==> config.mk <==
export PLATFORM = asap7
export DESIGN_NAME = phy_rx_align_flat
export DESIGN_NICKNAME = d
export VERILOG_FILES = /design/src/rtl/phy_rx_align_if.sv /design/src/rtl/phy_rx_align.sv /design/src/flat_wrapper.sv
export SDC_FILE = /design/constraint.sdc
export NUM_CORES = 1
export LEC_CHECK = 0
export BUFFER_PORTS_ARGS = -buffer_cell BUFx4_ASAP7_75t_R
export CAP_MARGIN = 20
export CORE_ASPECT_RATIO = 1.4
export CORE_MARGIN = 1
export CORE_UTILIZATION = 60
export CORNER = BC
export DETAILED_ROUTE_END_ITERATION = 7
export GPL_ROUTABILITY_DRIVEN = 0
export GPL_TIMING_DRIVEN = 0
export PLACE_DENSITY = 0.92
export SYNTH_ARGS = -nofsm -noshare
export SYNTH_HDL_FRONTEND = slang
export SYNTH_SLANG_ARGS = --single-unit
==> constraint.sdc <==
# times in ps, capacitances in fF
create_clock -name clk_32f -period 350 [get_ports clk_32f]
set_input_delay 35 -clock clk_32f [delete_from_list [all_inputs] [get_ports clk_32f]]
set_output_delay 35 -clock clk_32f [all_outputs]
set_load 2 [all_outputs]
==> src/rtl/phy_rx_align_if.sv <==
// Bundle between the serial receiver/aligner and whoever feeds it bits and
// consumes the recovered lane words.
interface phy_rx_align_if #(
    parameter int DATA_W = 8,
    parameter int LANES  = 4
);
    // There is no backpressure. valid_out[i] is a single-cycle pulse on the
    // edge where lane i of data_out takes a new word. The consumer must
    // capture that word while the pulse is high. A lane holds its value
    // until it is written again.
    logic                    datos_paralelo_serial;
    logic [LANES*DATA_W-1:0] data_out;
    logic [LANES-1:0]        valid_out;
    logic                    idle_out;
    logic                    locked;

    modport master (
        input  datos_paralelo_serial,
        output data_out,
        output valid_out,
        output idle_out,
        output locked
    );

    modport slave (
        output datos_paralelo_serial,
        input  data_out,
        input  valid_out,
        input  idle_out,
        input  locked
    );
endinterface

==> src/rtl/phy_rx_align.sv <==
// Serial-to-parallel receiver. It hunts for a comma symbol, locks after enough
// aligned commas and then deals the following data words round-robin across lanes.
module phy_rx_align #(
    parameter int                DATA_W     = 8,
    parameter int                LANES      = 4,
    parameter logic [DATA_W-1:0] COMMA      = 8'hBC,
    parameter int                LOCK_COUNT = 4,
    parameter int                LOSS_COUNT = 2
) (
    input  logic                clk_32f,
    input  logic                rst,
    phy_rx_align_if.master      rx,
    output logic [1:0]          state_dbg
);

    localparam int CNT_W  = $clog2(DATA_W);
    localparam int CC_W   = $clog2(LOCK_COUNT + 1);
    localparam int MC_W   = $clog2(LOSS_COUNT + 1);
    localparam int LANE_W = (LANES > 1) ? $clog2(LANES) : 1;

    localparam logic [CNT_W-1:0]  LAST_BIT  = CNT_W'(DATA_W - 1);
    localparam logic [CC_W-1:0]   LOCK_CC   = CC_W'(LOCK_COUNT);
    localparam logic [MC_W-1:0]   LOSS_MC   = MC_W'(LOSS_COUNT);
    localparam logic [LANE_W-1:0] LAST_LANE = LANE_W'(LANES - 1);

    typedef enum logic [1:0] {
        HUNT   = 2'd0,
        SYNC   = 2'd1,
        LOCKED = 2'd2
    } state_t;

    state_t                  state_q, state_d;
    logic [DATA_W-1:0]       sr_q;
    logic [DATA_W-1:0]       sr_next;
    logic [CNT_W-1:0]        bit_cnt_q, bit_cnt_d;
    logic [CC_W-1:0]         comma_cnt_q, comma_cnt_d;
    logic [MC_W-1:0]         miss_cnt_q, miss_cnt_d;
    logic [LANE_W-1:0]       lane_ptr_q, lane_ptr_d;
    logic [LANES*DATA_W-1:0] data_q, data_d;
    logic [LANES-1:0]        valid_q, valid_d;
    logic                    idle_q, idle_d;
    logic                    locked_q, locked_d;

    logic                    is_comma;
    logic                    boundary;
    logic [CC_W-1:0]         comma_inc;
    logic [MC_W-1:0]         miss_inc;
    logic [LANE_W-1:0]       lane_inc;

    // Every decision looks at the window that includes the bit arriving on this edge.
    assign sr_next   = {sr_q[DATA_W-2:0], rx.datos_paralelo_serial};
    assign is_comma  = (sr_next == COMMA);
    assign boundary  = (bit_cnt_q == LAST_BIT);
    assign comma_inc = comma_cnt_q + 1'b1;
    assign miss_inc  = miss_cnt_q + 1'b1;
    assign lane_inc  = (lane_ptr_q == LAST_LANE) ? '0 : lane_ptr_q + 1'b1;

    always_comb begin
        state_d     = state_q;
        bit_cnt_d   = bit_cnt_q;
        comma_cnt_d = comma_cnt_q;
        miss_cnt_d  = miss_cnt_q;
        lane_ptr_d  = lane_ptr_q;
        data_d      = data_q;
        valid_d     = '0;
        idle_d      = idle_q;
        locked_d    = locked_q;

        unique case (state_q)
            HUNT: begin
                idle_d    = 1'b1;
                locked_d  = 1'b0;
                bit_cnt_d = '0;
                if (is_comma) begin
                    comma_cnt_d = CC_W'(1);
                    if (LOCK_COUNT == 1) begin
                        state_d    = LOCKED;
                        locked_d   = 1'b1;
                        lane_ptr_d = '0;
                        miss_cnt_d = '0;
                    end else begin
                        state_d = SYNC;
                    end
                end
            end

            SYNC: begin
                idle_d = 1'b1;
                if (boundary) begin
                    bit_cnt_d = '0;
                    if (is_comma) begin
                        comma_cnt_d = comma_inc;
                        if (comma_inc == LOCK_CC) begin
                            state_d    = LOCKED;
                            locked_d   = 1'b1;
                            lane_ptr_d = '0;
                            miss_cnt_d = '0;
                        end
                    end else begin
                        state_d     = HUNT;
                        comma_cnt_d = '0;
                    end
                end else begin
                    bit_cnt_d = bit_cnt_q + 1'b1;
                end
            end

            LOCKED: begin
                if (boundary) begin
                    bit_cnt_d = '0;
                    if (is_comma) begin
                        idle_d     = 1'b1;
                        lane_ptr_d = '0;
                        miss_cnt_d = '0;
                    end else begin
                        data_d[int'(lane_ptr_q)*DATA_W +: DATA_W] = sr_next;
                        valid_d[lane_ptr_q] = 1'b1;
                        idle_d     = 1'b0;
                        lane_ptr_d = lane_inc;
                    end
                end else begin
                    bit_cnt_d = bit_cnt_q + 1'b1;
                    // A comma seen off the word grid means the alignment has slipped.
                    if (is_comma) begin
                        if (miss_inc == LOSS_MC) begin
                            state_d     = HUNT;
                            locked_d    = 1'b0;
                            idle_d      = 1'b1;
                            lane_ptr_d  = '0;
                            miss_cnt_d  = '0;
                            comma_cnt_d = '0;
                            bit_cnt_d   = '0;
                        end else begin
                            miss_cnt_d = miss_inc;
                        end
                    end
                end
            end

            default: begin
                state_d     = HUNT;
                idle_d      = 1'b1;
                locked_d    = 1'b0;
                bit_cnt_d   = '0;
                comma_cnt_d = '0;
                miss_cnt_d  = '0;
                lane_ptr_d  = '0;
            end
        endcase
    end

    always_ff @(posedge clk_32f or posedge rst) begin
        if (rst) begin
            state_q     <= HUNT;
            sr_q        <= '0;
            bit_cnt_q   <= '0;
            comma_cnt_q <= '0;
            miss_cnt_q  <= '0;
            lane_ptr_q  <= '0;
            data_q      <= '0;
            valid_q     <= '0;
            idle_q      <= 1'b1;
            locked_q    <= 1'b0;
        end else begin
            state_q     <= state_d;
            sr_q        <= sr_next;
            bit_cnt_q   <= bit_cnt_d;
            comma_cnt_q <= comma_cnt_d;
            miss_cnt_q  <= miss_cnt_d;
            lane_ptr_q  <= lane_ptr_d;
            data_q      <= data_d;
            valid_q     <= valid_d;
            idle_q      <= idle_d;
            locked_q    <= locked_d;
        end
    end

    assign rx.data_out  = data_q;
    assign rx.valid_out = valid_q;
    assign rx.idle_out  = idle_q;
    assign rx.locked    = locked_q;
    assign state_dbg    = state_q;

endmodule

==> src/flat_wrapper.sv <==
// flat-port wrapper written by rule: the top's interface ports become plain ports
module phy_rx_align_flat 
#(
    parameter int                DATA_W     = 8,
    parameter int                LANES      = 4,
    parameter logic [DATA_W-1:0] COMMA      = 8'hBC,
    parameter int                LOCK_COUNT = 4,
    parameter int                LOSS_COUNT = 2
)
  (clk_32f, rst, state_dbg, rx_datos_paralelo_serial, rx_data_out, rx_valid_out, rx_idle_out, rx_locked);
  phy_rx_align_if #(.DATA_W(DATA_W), .LANES(LANES)) rx_i ();
  input  logic clk_32f;
  input  logic rst;
  output logic [1:0] state_dbg;
  input wire logic [$bits(rx_i.datos_paralelo_serial)-1:0] rx_datos_paralelo_serial;
  output wire logic [$bits(rx_i.data_out)-1:0] rx_data_out;
  output wire logic [$bits(rx_i.valid_out)-1:0] rx_valid_out;
  output wire logic [$bits(rx_i.idle_out)-1:0] rx_idle_out;
  output wire logic [$bits(rx_i.locked)-1:0] rx_locked;
  assign rx_i.datos_paralelo_serial = rx_datos_paralelo_serial;
  assign rx_data_out = rx_i.data_out;
  assign rx_valid_out = rx_i.valid_out;
  assign rx_idle_out = rx_i.idle_out;
  assign rx_locked = rx_i.locked;
  phy_rx_align #(.DATA_W(DATA_W), .LANES(LANES), .COMMA(COMMA), .LOCK_COUNT(LOCK_COUNT), .LOSS_COUNT(LOSS_COUNT)) u_core (.clk_32f(clk_32f), .rst(rst), .rx(rx_i), .state_dbg(state_dbg));
endmodule
# After elaboration in Yosys (flattened, before gate mapping)
# Cells that the tools add are included.
# word_totals
out_inout_bits	40
register_bits	57
# op_classes
n_eq_ne	17
shift	2
add_sub_neg	5
n_mux	50
reduce_logical	9
n_lt_le_gt_ge	2
bitwise_logic	2
# ops
operator	count
$mux 2	17
$neg 5->33	1
$shift 8x33->32 const A	1
$shiftx 8x33->32	1
$bwmux 32	1
$mux 3	10
$pmux 2 s3	3
$reduce_and 6->1	3
$mux 1	12
$mux 4	3
$ne 2x1->1 const B	6
$reduce_and 5->1	2
$pmux 3 s3	1
$eq 8x8->1 const B	1
$add 3x1->3 const B	2
$eq 2x2->1 const B	3
$eq 3x3->1 const B	2
$ne 3x1->1 const B	2
$pmux 3 s2	1
$add 2x1->2 const B	2
$lt 2x3->1 const B	1
$ne 3x3->1 const B	1
$reduce_and 3->1	1
$demux 1 s2	1
other kinds (8)	9

# Logic depth before layout (Yosys ltp)
# Gate-level depths: netlist of the first run.
# logic_depth
ltp_word	7
ltp_mapped	9
ltp_nobuf	5

# Worst setup path after synthesis of the first run
# No wires, ideal clock.
# synth_timing
path_kind	register -> register
from	register u_core.sr_q[4]
to	register u_core.data_q[1] (netlist: u_core.rx.data_out[1])
path_slack_ps	129.6
stages_incl_launch_ff	10
synth_period_minus_slack_ps	220.4
n_path_buf	4
setup_ps	14.7
arrival_ps	205.7
cell_sequence	DFFASRHQNx1 > BUFx6f > OR4x1 > OR3x1 > BUFx6f > AND4x1 > BUFx6f > BUFx6f > NAND2x1 > OA21x2
# synth_via
elab_chain_len	3
elab_cells_between_ends	5
cone_classes	1 x eq/ne; 1 x shift; 1 x mux; 1 x bitwise; 1 x reduce/logical
# synth_rtl
element	line_no	rtl
from (decl)	phy_rx_align.sv:33	logic [DATA_W-1:0] sr_q;
from (signal assigned)	phy_rx_align.sv:166	sr_q <= sr_next;
parallel branches: the longest is 3 deep, another holds $shiftx 8x33->32	-	
to (signal assigned)	phy_rx_align.sv:171	data_q <= data_d;
to (decl)	phy_rx_align.sv:39	logic [LANES*DATA_W-1:0] data_q, data_d;
# Several ways; the timed one is not identified.
# A chain may end at the register's enable or synchronous reset.

# Worst setup path after layout of the first run
# layout_timing
from	register u_core.sr_q[4]
to	register u_core.data_q[25] (netlist: u_core.rx.data_out[25])
# The elaborated chain is that of the path after synthesis.

==> impl_results.md, run 1 <==
- Diode count: 0
- Final Max Tran Viols: 0
- Multi-input gate area: 12.1 um^2
- Syn_area_per_cell: 0.150 um^2
- Post-Synthesis Cells: 254
- Total number of vias: 2,565
- All-layer global routing usage: between 8 and 9%
- Routed Antenna Nets: 0
- Pre-antenna DRT Iters: 2
- H-tree depth: 3
- Synth cell types: 28
- Slew @ Worst Pin: roughly 120 ps
- Leakage: 24.2 nW
- Vias per std cell: 5.84
- Mapped cell area: 38.1 um^2
- Crit share post-route: 68.2%
- Hold_ws: between 8 and 9 ps
- Fin util: 79.7%
- PD cells: 21,200 nW/um^2
- Final setup viols: 0
- Number of I/O port buffers: 42
- Num CTS Buffers: 9
- Routed WL: 664 um
- Reg clk slew, reported paths: 22 ps
- 1st-iter DRT viols: between 50 and 60
- Die Footprint: 99.8 um^2
- Clock Root Buffer: BUFx2
- Final hold viol count: 0
- Initial Util: 62.0%
- Unrepaired setup endpoints after global routing: false
- Tightest Hold Check Type: input port to flip-flop
- M2 wire length: 213 um
- Register bit count reported by yosys: 57
- Vias in the first global route: 2,477
- Max-Cap Viols: 0
- Outcome: complete, no violations
- Critical Path End Type: flip-flop
- Die height: 11.4 um
- Post-CTS Setup Bufs: 0
- Max FO, Critical Path: 10
- Data arrival, critical path: 270 ps
- CTS tree: built
- Register Area: ~22 um^2
- M3 Routed Length: 363 um
- CP Data Required Time: 382 ps
- Post-layout total power: 0.00104 W
- Maximum clock insertion buffer count: 2
- # fillers: 274
- Net count, final: 369
- Setup crit start kind: flip-flop
- Grt ovf: 0
- Setup Skew: 3.49 ps
- Core area: 61.5 um^2
- CTS sink count: 57
- Slew HR: 62.5%
- Min Tclk post-route: 239 ps
- M4 WL: 67 um
- Insertion delay to the later sink of the worst-skew pair: 44 ps
- Setup TNS: 0 ps
- Final HPWL DP: 498 um
- Average wire per standard cell: roughly 1.5 um
- Share of layout cells above drive strength 1: 32.9%
- Peak Freq: around 4.2 GHz
- First-pass GRT wire length: 1130 um
- Seq/Total Area, Yosys: roughly 57%
- Synthesis Warnings: 1
- # rows: 34
- DRC Markers: 0
- Critical path type: flip-flop to flip-flop
- Synth-to-Final Area Change: 28.6%
- Peak supply drop: approximately 4300 uV
- Largest net degree at the start of global routing: 23
- Die W: 8.74 um
- I/O pins: 43
-- through the flow --
| stage | cells | area, um^2 | setup WS, ps |
|---|---|---|---|
| 2_1_floorplan | 310 | 40.6 | 130 |
| 3_3_place_gp | 420 | 46.8 | 119 |
| 3_5_place_dp | 422 | 47.3 | 118 |
| 4_1_cts | 439 | 49.0 | 113 |
| 5_1_grt | 439 | 49.0 | 105 |
| 6_report | 439 | 49.0 | 111 |
-- synth_stat cells --
cell type / n / area (um^2)
NAND2x1: 31 / 2.71
AND4x1: 4 / 0.408
OR4x1: 5 / 0.510
OA21x2: 31 / 3.16
AOI21x1: 3 / 0.350
OA211x2: 1 / 0.117
BUFx3: 4 / 0.350
INVx2: 1 / 0.0583
OR2x2: 2 / 0.175
BUFx6f: 7 / 1.02
AO32x1: 2 / 0.233
AND2x2: 7 / 0.612
OA31x2: 1 / 0.219
TIEHIx1: 1 / 0.0437
OR5x1: 1 / 0.117
INVx1: 54 / 2.36
NOR2x1: 6 / 0.525
AO21x1: 13 / 1.14
OAI21x1: 3 / 0.350
BUFx4f: 2 / 0.233
NOR3x1: 2 / 0.321
AND5x1: 1 / 0.117
AND3x1: 6 / 0.525
DFFASRHQNx1: 57 / 21.6
BUFx2: 4 / 0.292
AO22x1: 1 / 0.131
XOR2x2: 1 / 0.160
OR3x1: 3 / 0.262
-- cell usage in the layout (no fill, tap or decap), types with 5 or more instances in the layout --
cell type	synthesis	layout
OR4x1	5	5
BUFx2	4	15
NAND2x1	31	31
DFFASRHQNx1	57	57
OA21x2	31	31
BUFx4	0	42
BUFx6f	7	7
AND3x1	6	6
TIEHIx1	1	57
NOR2x1	6	6
AO21x1	13	13
INVx1	54	54
AND2x2	7	7
-- worst max-delay path, stage by stage, from the launching register on --
cell and delay [ps]:
DFFASRHQNx1 45, BUFx6f 18, OR4x1 36, OR3x1 29
BUFx6f 18, AND4x1 16, BUFx6f 16, BUFx6f 17
NAND2x1 8, OA21x2 17
-- worst paths after layout --
check	start	endpoint	slack, ps	cells after the start
worst min-delay path	rx_datos_paralelo_serial	u_core.sr_q[0]	8	2
worst min register to register	u_core.comma_cnt_q[2]	u_core.comma_cnt_q[2]	39	1
worst max register to register	u_core.sr_q[4]	u_core.rx.data_out[25]	111	9
min in group asynchronous	rst	u_core.rx.data_out[13]	20	2
worst max-delay path	u_core.sr_q[4]	u_core.rx.data_out[25]	111	9
max in group asynchronous	rst	u_core.rx.idle_out	257	3
-- logic make-up (layout without fill, tap and decap cells) --
logic type	Yosys count	after routing	synth area share, %
other cells	1	57	0.115
simple gates	68	68	16.5
compound gates	55	55	15.0
xor+xnor	1	1	0.421
flops	57	57	56.7
buf+inv	72	133	11.3
-- flip-flops by register name, summed over array words and instances (netlist names) --
name	flops
u_core.rx.data_out	32
u_core.sr_q	7
u_core.rx.valid_out	4
u_core.bit_cnt_q	3
u_core.comma_cnt_q	3
u_core.lane_ptr_q	2
u_core.miss_cnt_q	2
u_core.state_dbg	2
u_core.rx.idle_out	1
u_core.rx.locked	1
-- where the power goes --
part | switching [W] | internal [W] | leakage [nW]
Sequential | 0.0000414 | 0.000352 | 6.65
Combinational | 0.000200 | 0.000257 | 16.4
Clock | 0.0000927 | 0.0000936 | 1.22
Total | 0.000334 | 0.000703 | 24.2
-- routing by layer --
| metal | GRT usage (%) | up-vias | part of all wire (%) |
|---|---|---|---|
| M7 | 0 | - | 0 |
| M6 | 0 | 0 | 0 |
| M5 | 3.27 | 0 | 2.9 |
| M4 | 2.71 | 29 | 10 |
| M3 | 19.1 | 176 | 55 |
| M2 | 17.8 | 1404 | 32 |
| M1 | - | 956 | - |
-- repair_timing --
| item | in CTS | in global routing |
|---|---|---|
| hold buffers | 1 | 0 |
| resized for setup | 0 | 0 |
| hold endpoints to repair | 1 | 0 |
| endpoints found under the setup margin | 0 | 0 |
-- area by class of cell --
cell class,count,share of cell area (%)
clock inverter,3,0.506
clock buffer,13,2.80
tap,68,4.05
multi-input combinational,124,24.8
tie,57,5.09
timing repair buffer,45,9.90
sequential,57,44.1
buffer,17,3.87
inverter,55,4.94
Power figures use the tool's default switching activity.
==> run 2: changes to the inputs <==
Settings changed: CORE_UTILIZATION 60 to 57, PLACE_DENSITY 0.92 to 0.89.
Clock period 350 ps to 230 ps, I/O delays scaled along.
==> run 2 against run 1 <==
Net effect: sequential cell count did not move; routed wire length fell by 0.90%; combinational power rose by 53%; largest cell class unchanged; sequential power rose by 52%; largest power group unchanged; sequential share of layout area fell by 0.54 points; critical endpoint unchanged; first-iteration DRC count fell by 59%; via count fell by 2.5%; die area rose by 4.2%; critical path depth did not move; worst hold slack improved by 2.2 ps; power rose by 49%.
==> impl_results.md, run 2 (synthesis gave the netlist of run 1 again) <==
- Peak Freq: 4.43 GHz (+5.7%)
- PD cells: 31,200 nW/um^2 (+47%)
- All-layer global routing usage: 8.26% (-0.51 points)
- Worst reg-to-reg setup slack: 4 ps (-107 ps)
- Setup Skew: 3.44 ps (-0.0428 ps)
- # placed instances: 424 (+0.47%)
- Core area: 64.8 um^2 (+5.4%)
- Grt ovf: 0 (unchanged)
- Average wire per standard cell: 1.47 um (-3.1%)
- Commonest non-fill, non-tap cells in the layout: DFFASRHQNx1, TIEHIx1, INVx1, BUFx4
- Pre-antenna DRT Iters: 3 (+1)
- Final hold viol count: 0 (unchanged)
- Final setup viols: 0 (unchanged)
- Maximum clock insertion buffer count: 2 (unchanged)
- CP Data Required Time: 261 ps (-121 ps)
- Share of layout cells above drive strength 1: 34.3% (+1.4 points)
- Critical path type: flip-flop to flip-flop
- Initial Util: 58.8% (-3.2 points)
- Crit path launch: u_core.sr_q[2]
- Die height: 11.7 um (+2.1%)
- 1st-iter DRT viols: 24 (-59%)
- Num CTS Buffers: 9 (unchanged)
- Routed WL: 658 um (-0.90%)
- H-tree depth: 3 (unchanged)
- Final non-filler cell total: 449 (+2.3%)
- Max-Cap Viols: 0 (unchanged)
- Reg2reg end: u_core.rx.data_out[25]
- WP buf/inv: 4 (unchanged)
- Delay-heaviest family, CP: simple AND/OR/NAND/NOR gates
- Final HPWL DP: 498 um (about the same)
- Die W: 8.91 um (+2.0%)
- Post-cts resize count: 0 (unchanged)
- I/O pins: 43 (unchanged)
- Setup crit start kind: flip-flop
- Peak supply drop: 6000 uV (+39%)
- Diode count: 0 (unchanged)
- Die Footprint: 104 um^2 (+4.2%)
- CTS tree: built
- Critical Path End Type: flip-flop
- Net count, final: 378 (+2.4%)
- R2R cell count: 9 (unchanged)
- Clock Root Buffer: BUFx2
- Crit share post-route: 98.2% (+30 points)
- Reg clk slew, reported paths: 20 ps (-2 ps)
- Slew @ Worst Pin: 129 ps (+8.80 ps)
- Min Tclk post-route: 226 ps (-12.8 ps)
- Data arrival, critical path: 257 ps (-13 ps)
- Vias in the first global route: 2,376 (-4.1%)
- Insertion delay to the later sink of the worst-skew pair: 44 ps (about the same)
- Total number of vias: 2,502 (-2.5%)
- Tightest Hold Check Type: input port to async pin
- Slew HR: 59.7% (-2.8 points)
- Leakage: 24.7 nW (+2.0%)
- Routed Antenna Nets: 0 (unchanged)
- Crit path cell chain: BUFx4f > OR4x1 > OR3x1 > BUFx6f > AND4x1 > BUFx6f > BUFx6f > NAND2x1 > OA21x2
- # rows: 35 (+2.9%)
- Number of I/O port buffers: 42 (unchanged)
- Max reg flops: 32 (unchanged)
- Outcome: complete, no violations
- First-pass GRT wire length: 1080 um (-4.8%)
- Critical R2R Launch: u_core.sr_q[2]
- Cell mode on critical path: BUFx6f
- Fin util: 76.6% (-3.2 points)
- Hold_ws: 10.3 ps (+2.21 ps)
- Final Max Tran Viols: 0 (unchanged)
- CTS sink count: 57 (unchanged)
- Slowest cell on the critical path: DFFASRHQNx1
- Largest net degree at the start of global routing: 24 (+4.3%)
- Vias per std cell: 5.57 (-4.6%)
- Synth-to-Final Area Change: 30.2%
- Max FO, Critical Path: 10 (unchanged)
- DRC Markers: 0 (unchanged)
- CP max stage delay: 43 ps (about the same)
==> run 2: through the flow <==
stage	power [W]	TNS (ps)	area [um^2]	setup slack [ps]
after floorplan	0.00106	0	40.6	9.61
after global routing	0.00160	-1.24	49.6	-0.747
final	0.00155	0	49.6	4.10
after detailed placement	0.00131	-5.86	47.4	-3.59
after CTS	0.00155	0	49.0	1.99
after global placement	0.00129	0	46.9	0.620
==> run 2: how the worst max path moves through the flow <==
stage / slack, ps / endpoint / cells after the start
after global placement: 0.6 / u_core.rx.data_out[25] / 9
after global routing: -0.7 / u_core.rx.data_out[25] / 9
after detailed placement: -4 / u_core.rx.data_out[25] / 9
final: 4 / u_core.rx.data_out[25] / 9
after CTS: 2 / u_core.rx.data_out[1] / 9
after floorplan: 10 / u_core.rx.data_out[1] / 9
==> run 2: metal layers <==
| layer | track usage [%] | wire, um | up-vias |
|---|---|---|---|
| M1 | - | - | 973 |
| M2 | 15.3 | 204 | 1346 |
| M3 | 18.3 | 360 | 149 |
| M4 | 3.35 | 66 | 34 |
| M5 | 3.28 | 27 | 0 |
| M6 | 0 | 0 | 0 |
| M7 | 0 | 0 | - |
==> run 2: report_power, final <==
group          internal, W  switching [W]
registers         0.000537      0.0000621
logic             0.000395       0.000304
clock network     0.000120       0.000129
==> run 2: timing repair <==
| item | in CTS | in global routing |
|---|---|---|
| endpoints found under the setup margin | 2 | 2 |
| hold buffers | 2 | 0 |
| endpoints found under the hold margin | 5 | 0 |
| setup buffers | 1 | 7 |
| pin swaps | 1 | 1 |
==> run 2: area by class of cell <==
cell class / instances / area, um^2
Buffer: 17 / 1.90
Clock buffer: 13 / 1.25
Clock inverter: 2 / 0.146
Fill cell: 300 / 15.2
Inverter: 55 / 2.42
Multi-Input combinational cell: 124 / 12.1
Sequential cell: 57 / 21.6
Tap cell: 70 / 2.04
Tie cell: 57 / 2.49
Timing Repair Buffer: 54 / 5.63
==> run 3: changes to the inputs <==
Settings changed: CORE_ASPECT_RATIO 1.4 to 0.7, CORE_MARGIN 1 to unset, CORE_UTILIZATION 57 to 30, PLACE_DENSITY 0.89 to 0.57.
==> run 3 against run 2 <==
Net effect: power increased by 6.6%; combinational power about the same; clock skew down 0.60 ps; sequential share of layout area fell by 0.10 points; clock-buffer cell count unchanged; critical endpoint unchanged; largest power group unchanged.
==> impl_results.md, run 3 (synthesis gave the netlist of run 1 again) <==
- Post-layout total power: 0.00165 W (+6.6%)
- Largest net degree at the start of global routing: 35 (+46%)
- Outcome: complete, no violations
- Grt ovf: 0 (unchanged)
- First-pass GRT wire length: 1180 um (+10%)
- CP max stage delay: 43 ps (about the same)
- Switching part of the total: 31.0% (-1.0 points)
- Setup Skew: 2.85 ps (-0.595 ps)
- Data arrival, critical path: 257 ps (about the same)
- Global route hottest layer: M2
- Crit path cell chain: BUFx6f > OR4x1 > OR3x1 > BUFx6f > AND4x1 > BUFx6f > BUFx6f > NAND2x1 > OA21x2
- Die height: 11.4 um (-2.1%)
- I/O pins: 43 (unchanged)
- Initial Util: 31.0% (-28 points)
- Routed Antenna Nets: 0 (unchanged)
- Reg clk slew, reported paths: 15 ps (-6 ps)
- Net count, final: 374 (-1.1%)
- Share of layout cells above drive strength 1: 34.0% (-0.26 points)
- Pre-antenna DRT Iters: 4 (+1)
- Routed WL: 731 um (+11%)
- Commonest non-fill, non-tap cells in the layout: DFFASRHQNx1, TIEHIx1, INVx1, BUFx4
- Tightest Hold Check Type: input port to async pin
- Critical Path End Type: flip-flop
- Clock power share: 21.2% (+5.1 points)
- Peak supply drop: 5950 uV (-0.87%)
- Slowest cell on the critical path: DFFASRHQNx1
- Vias per std cell: 5.69 (+2.1%)
- Int Pwr: 0.00114 W (+8.2%)
- CTS tree: built
- Critical R2R Launch: u_core.sr_q[3]
- Max-Cap Viols: 0 (unchanged)
- Diode count: 0 (unchanged)
- Final hold viol count: 0 (unchanged)
- Slew HR: 73.0% (+13 points)
- Delay-heaviest family, CP: simple AND/OR/NAND/NOR gates
- Num CTS Buffers: 9 (unchanged)
- Vias in the first global route: 2,341 (-1.5%)
- Slew @ Worst Pin: 86.4 ps (-42.5 ps)
- Maximum clock insertion buffer count: 2 (unchanged)
- CTS sink count: 57 (unchanged)
- Setup TNS: 0 ps (unchanged)
- Max reg flops: 32 (unchanged)
- Crit path launch: u_core.sr_q[3]
- WP buf/inv: 4 (unchanged)
- 1st-iter DRT viols: 106 (+340%)
- P_sw: 0.000511 W (+3.1%)
- Combinational Power Share: 42.4% (-2.8 points)
- Final setup viols: 0 (unchanged)
- Total number of vias: 2,527 (+1.0%)
- CP Data Required Time: 262 ps (about the same)
- Seq pwr share: 36.3% (-2.4 points)
- Clock Root Buffer: BUFx4
- Final Max Tran Viols: 0 (unchanged)
- All-layer global routing usage: 5.30% (-3.0 points)
- Cell mode on critical path: BUFx6f
- Leakage: 25.0 nW (+0.91%)
- # fillers: 621 (+110%)
- Number of I/O port buffers: 42 (unchanged)
- Unrepaired setup endpoints after global routing: false
- M2 usage: 13.0% (-2.3 points)
- Placed inst area: 47.2 um^2 (-0.46%)
- Grt M4 use: 2.42% (-0.93 points)
- # rows: 34 (-2.9%)
- Final instance area: 49.7 um^2 (+0.24%)
- Core area: 123 um^2 (+90%)
- Final HPWL DP: 521 um (+4.6%)
- Peak Freq: 4.45 GHz (+0.56%)
- Critical path type: flip-flop to flip-flop
- PD cells: 33,100 nW/um^2 (+6.3%)
- Setup crit start kind: flip-flop
- Max FO, Critical Path: 10 (unchanged)
- Insertion delay to the later sink of the worst-skew pair: 46 ps (+2 ps)
- Worst reg-to-reg setup slack: 5 ps (about the same)
- Die W: 15.5 um (+74%)
- Die Footprint: 177 um^2 (+70%)
- H-tree depth: 3 (unchanged)
- DRC Markers: 0 (unchanged)
- Synth-to-Final Area Change: 30.5%
- Average wire per standard cell: 1.65 um (+12%)
- M3 Resource Use GR: 8.90% (-9.4 points)
- Crit share post-route: 97.7% (-0.55 points)
- Min Tclk post-route: 225 ps (-1.26 ps)
[run 3: power groups by stage]
stage               Clock [W]  Sequential, W  Combinational, W
floorplan                   0       0.000603          0.000454
global placement            0       0.000610          0.000696
detailed placement          0       0.000609          0.000702
CTS                  0.000356       0.000600          0.000706
finish               0.000350       0.000599          0.000699
global route         0.000366       0.000606          0.000735
[run 3: worst paths after layout]
| path | endpoint | cells past startpoint |
|---|---|---|
| setup / recovery | u_core.rx.data_out[25] | 9 |
| hold / removal | u_core.rx.data_out[6] | 3 |
| setup reg to reg | u_core.rx.data_out[25] | 9 |
| hold reg to reg | u_core.comma_cnt_q[2] | 1 |
| max in group asynchronous | u_core.rx.idle_out | 4 |
| min in group clk_32f | u_core.sr_q[0] | 3 |
[run 3: through the flow]
step	std cells	hold slack, ps	utilization [%]	setup slack [ps]
4_1_cts	441	7.85	40.3	3.74
2_1_floorplan	310	13.0	-	9.61
5_1_grt	444	7.54	40.5	0.619
3_5_place_dp	421	33.1	38.4	-0.938
3_3_place_gp	420	33.1	38.1	-8.65
6_report	444	9.62	40.5	5.37
[run 3: area by class of cell]
| class | count | area, um^2 | share of cell area, % |
|---|---|---|---|
| clock inverters | 3 | 0.219 | 0.440 |
| plain buffers | 17 | 1.90 | 3.81 |
| well taps | 68 | 1.98 | 3.99 |
| tie cells | 57 | 2.49 | 5.01 |
| multi-input cells | 124 | 12.1 | 24.4 |
| clock buffers | 13 | 1.79 | 3.60 |
| inverters | 55 | 2.43 | 4.89 |
| flip-flops and latches | 57 | 21.6 | 43.4 |
| repair buffers | 50 | 5.18 | 10.4 |
[run 3: timing repair]
action | 4_1_cts | 5_1_grt
pin swaps | 1 | 1
endpoints found under the hold margin | 24 | 0
setup buffers | 1 | 3
endpoints found under the setup margin | 2 | 2
resized for setup | 0 | 0
hold buffers | 3 | 0
[run 3: tightest hold or removal path, stage by stage]
cell and delay [ps]:
BUFx2 10, BUFx4 17, INVx2 29
[run 3: layer usage]
| layer | routed length, um | vias to the layer above |
|---|---|---|
| M7 | 0 | - |
| M6 | 0 | 0 |
| M5 | 22 | 0 |
| M4 | 56 | 27 |
| M3 | 320 | 132 |
| M2 | 332 | 1402 |
| M1 | - | 966 |
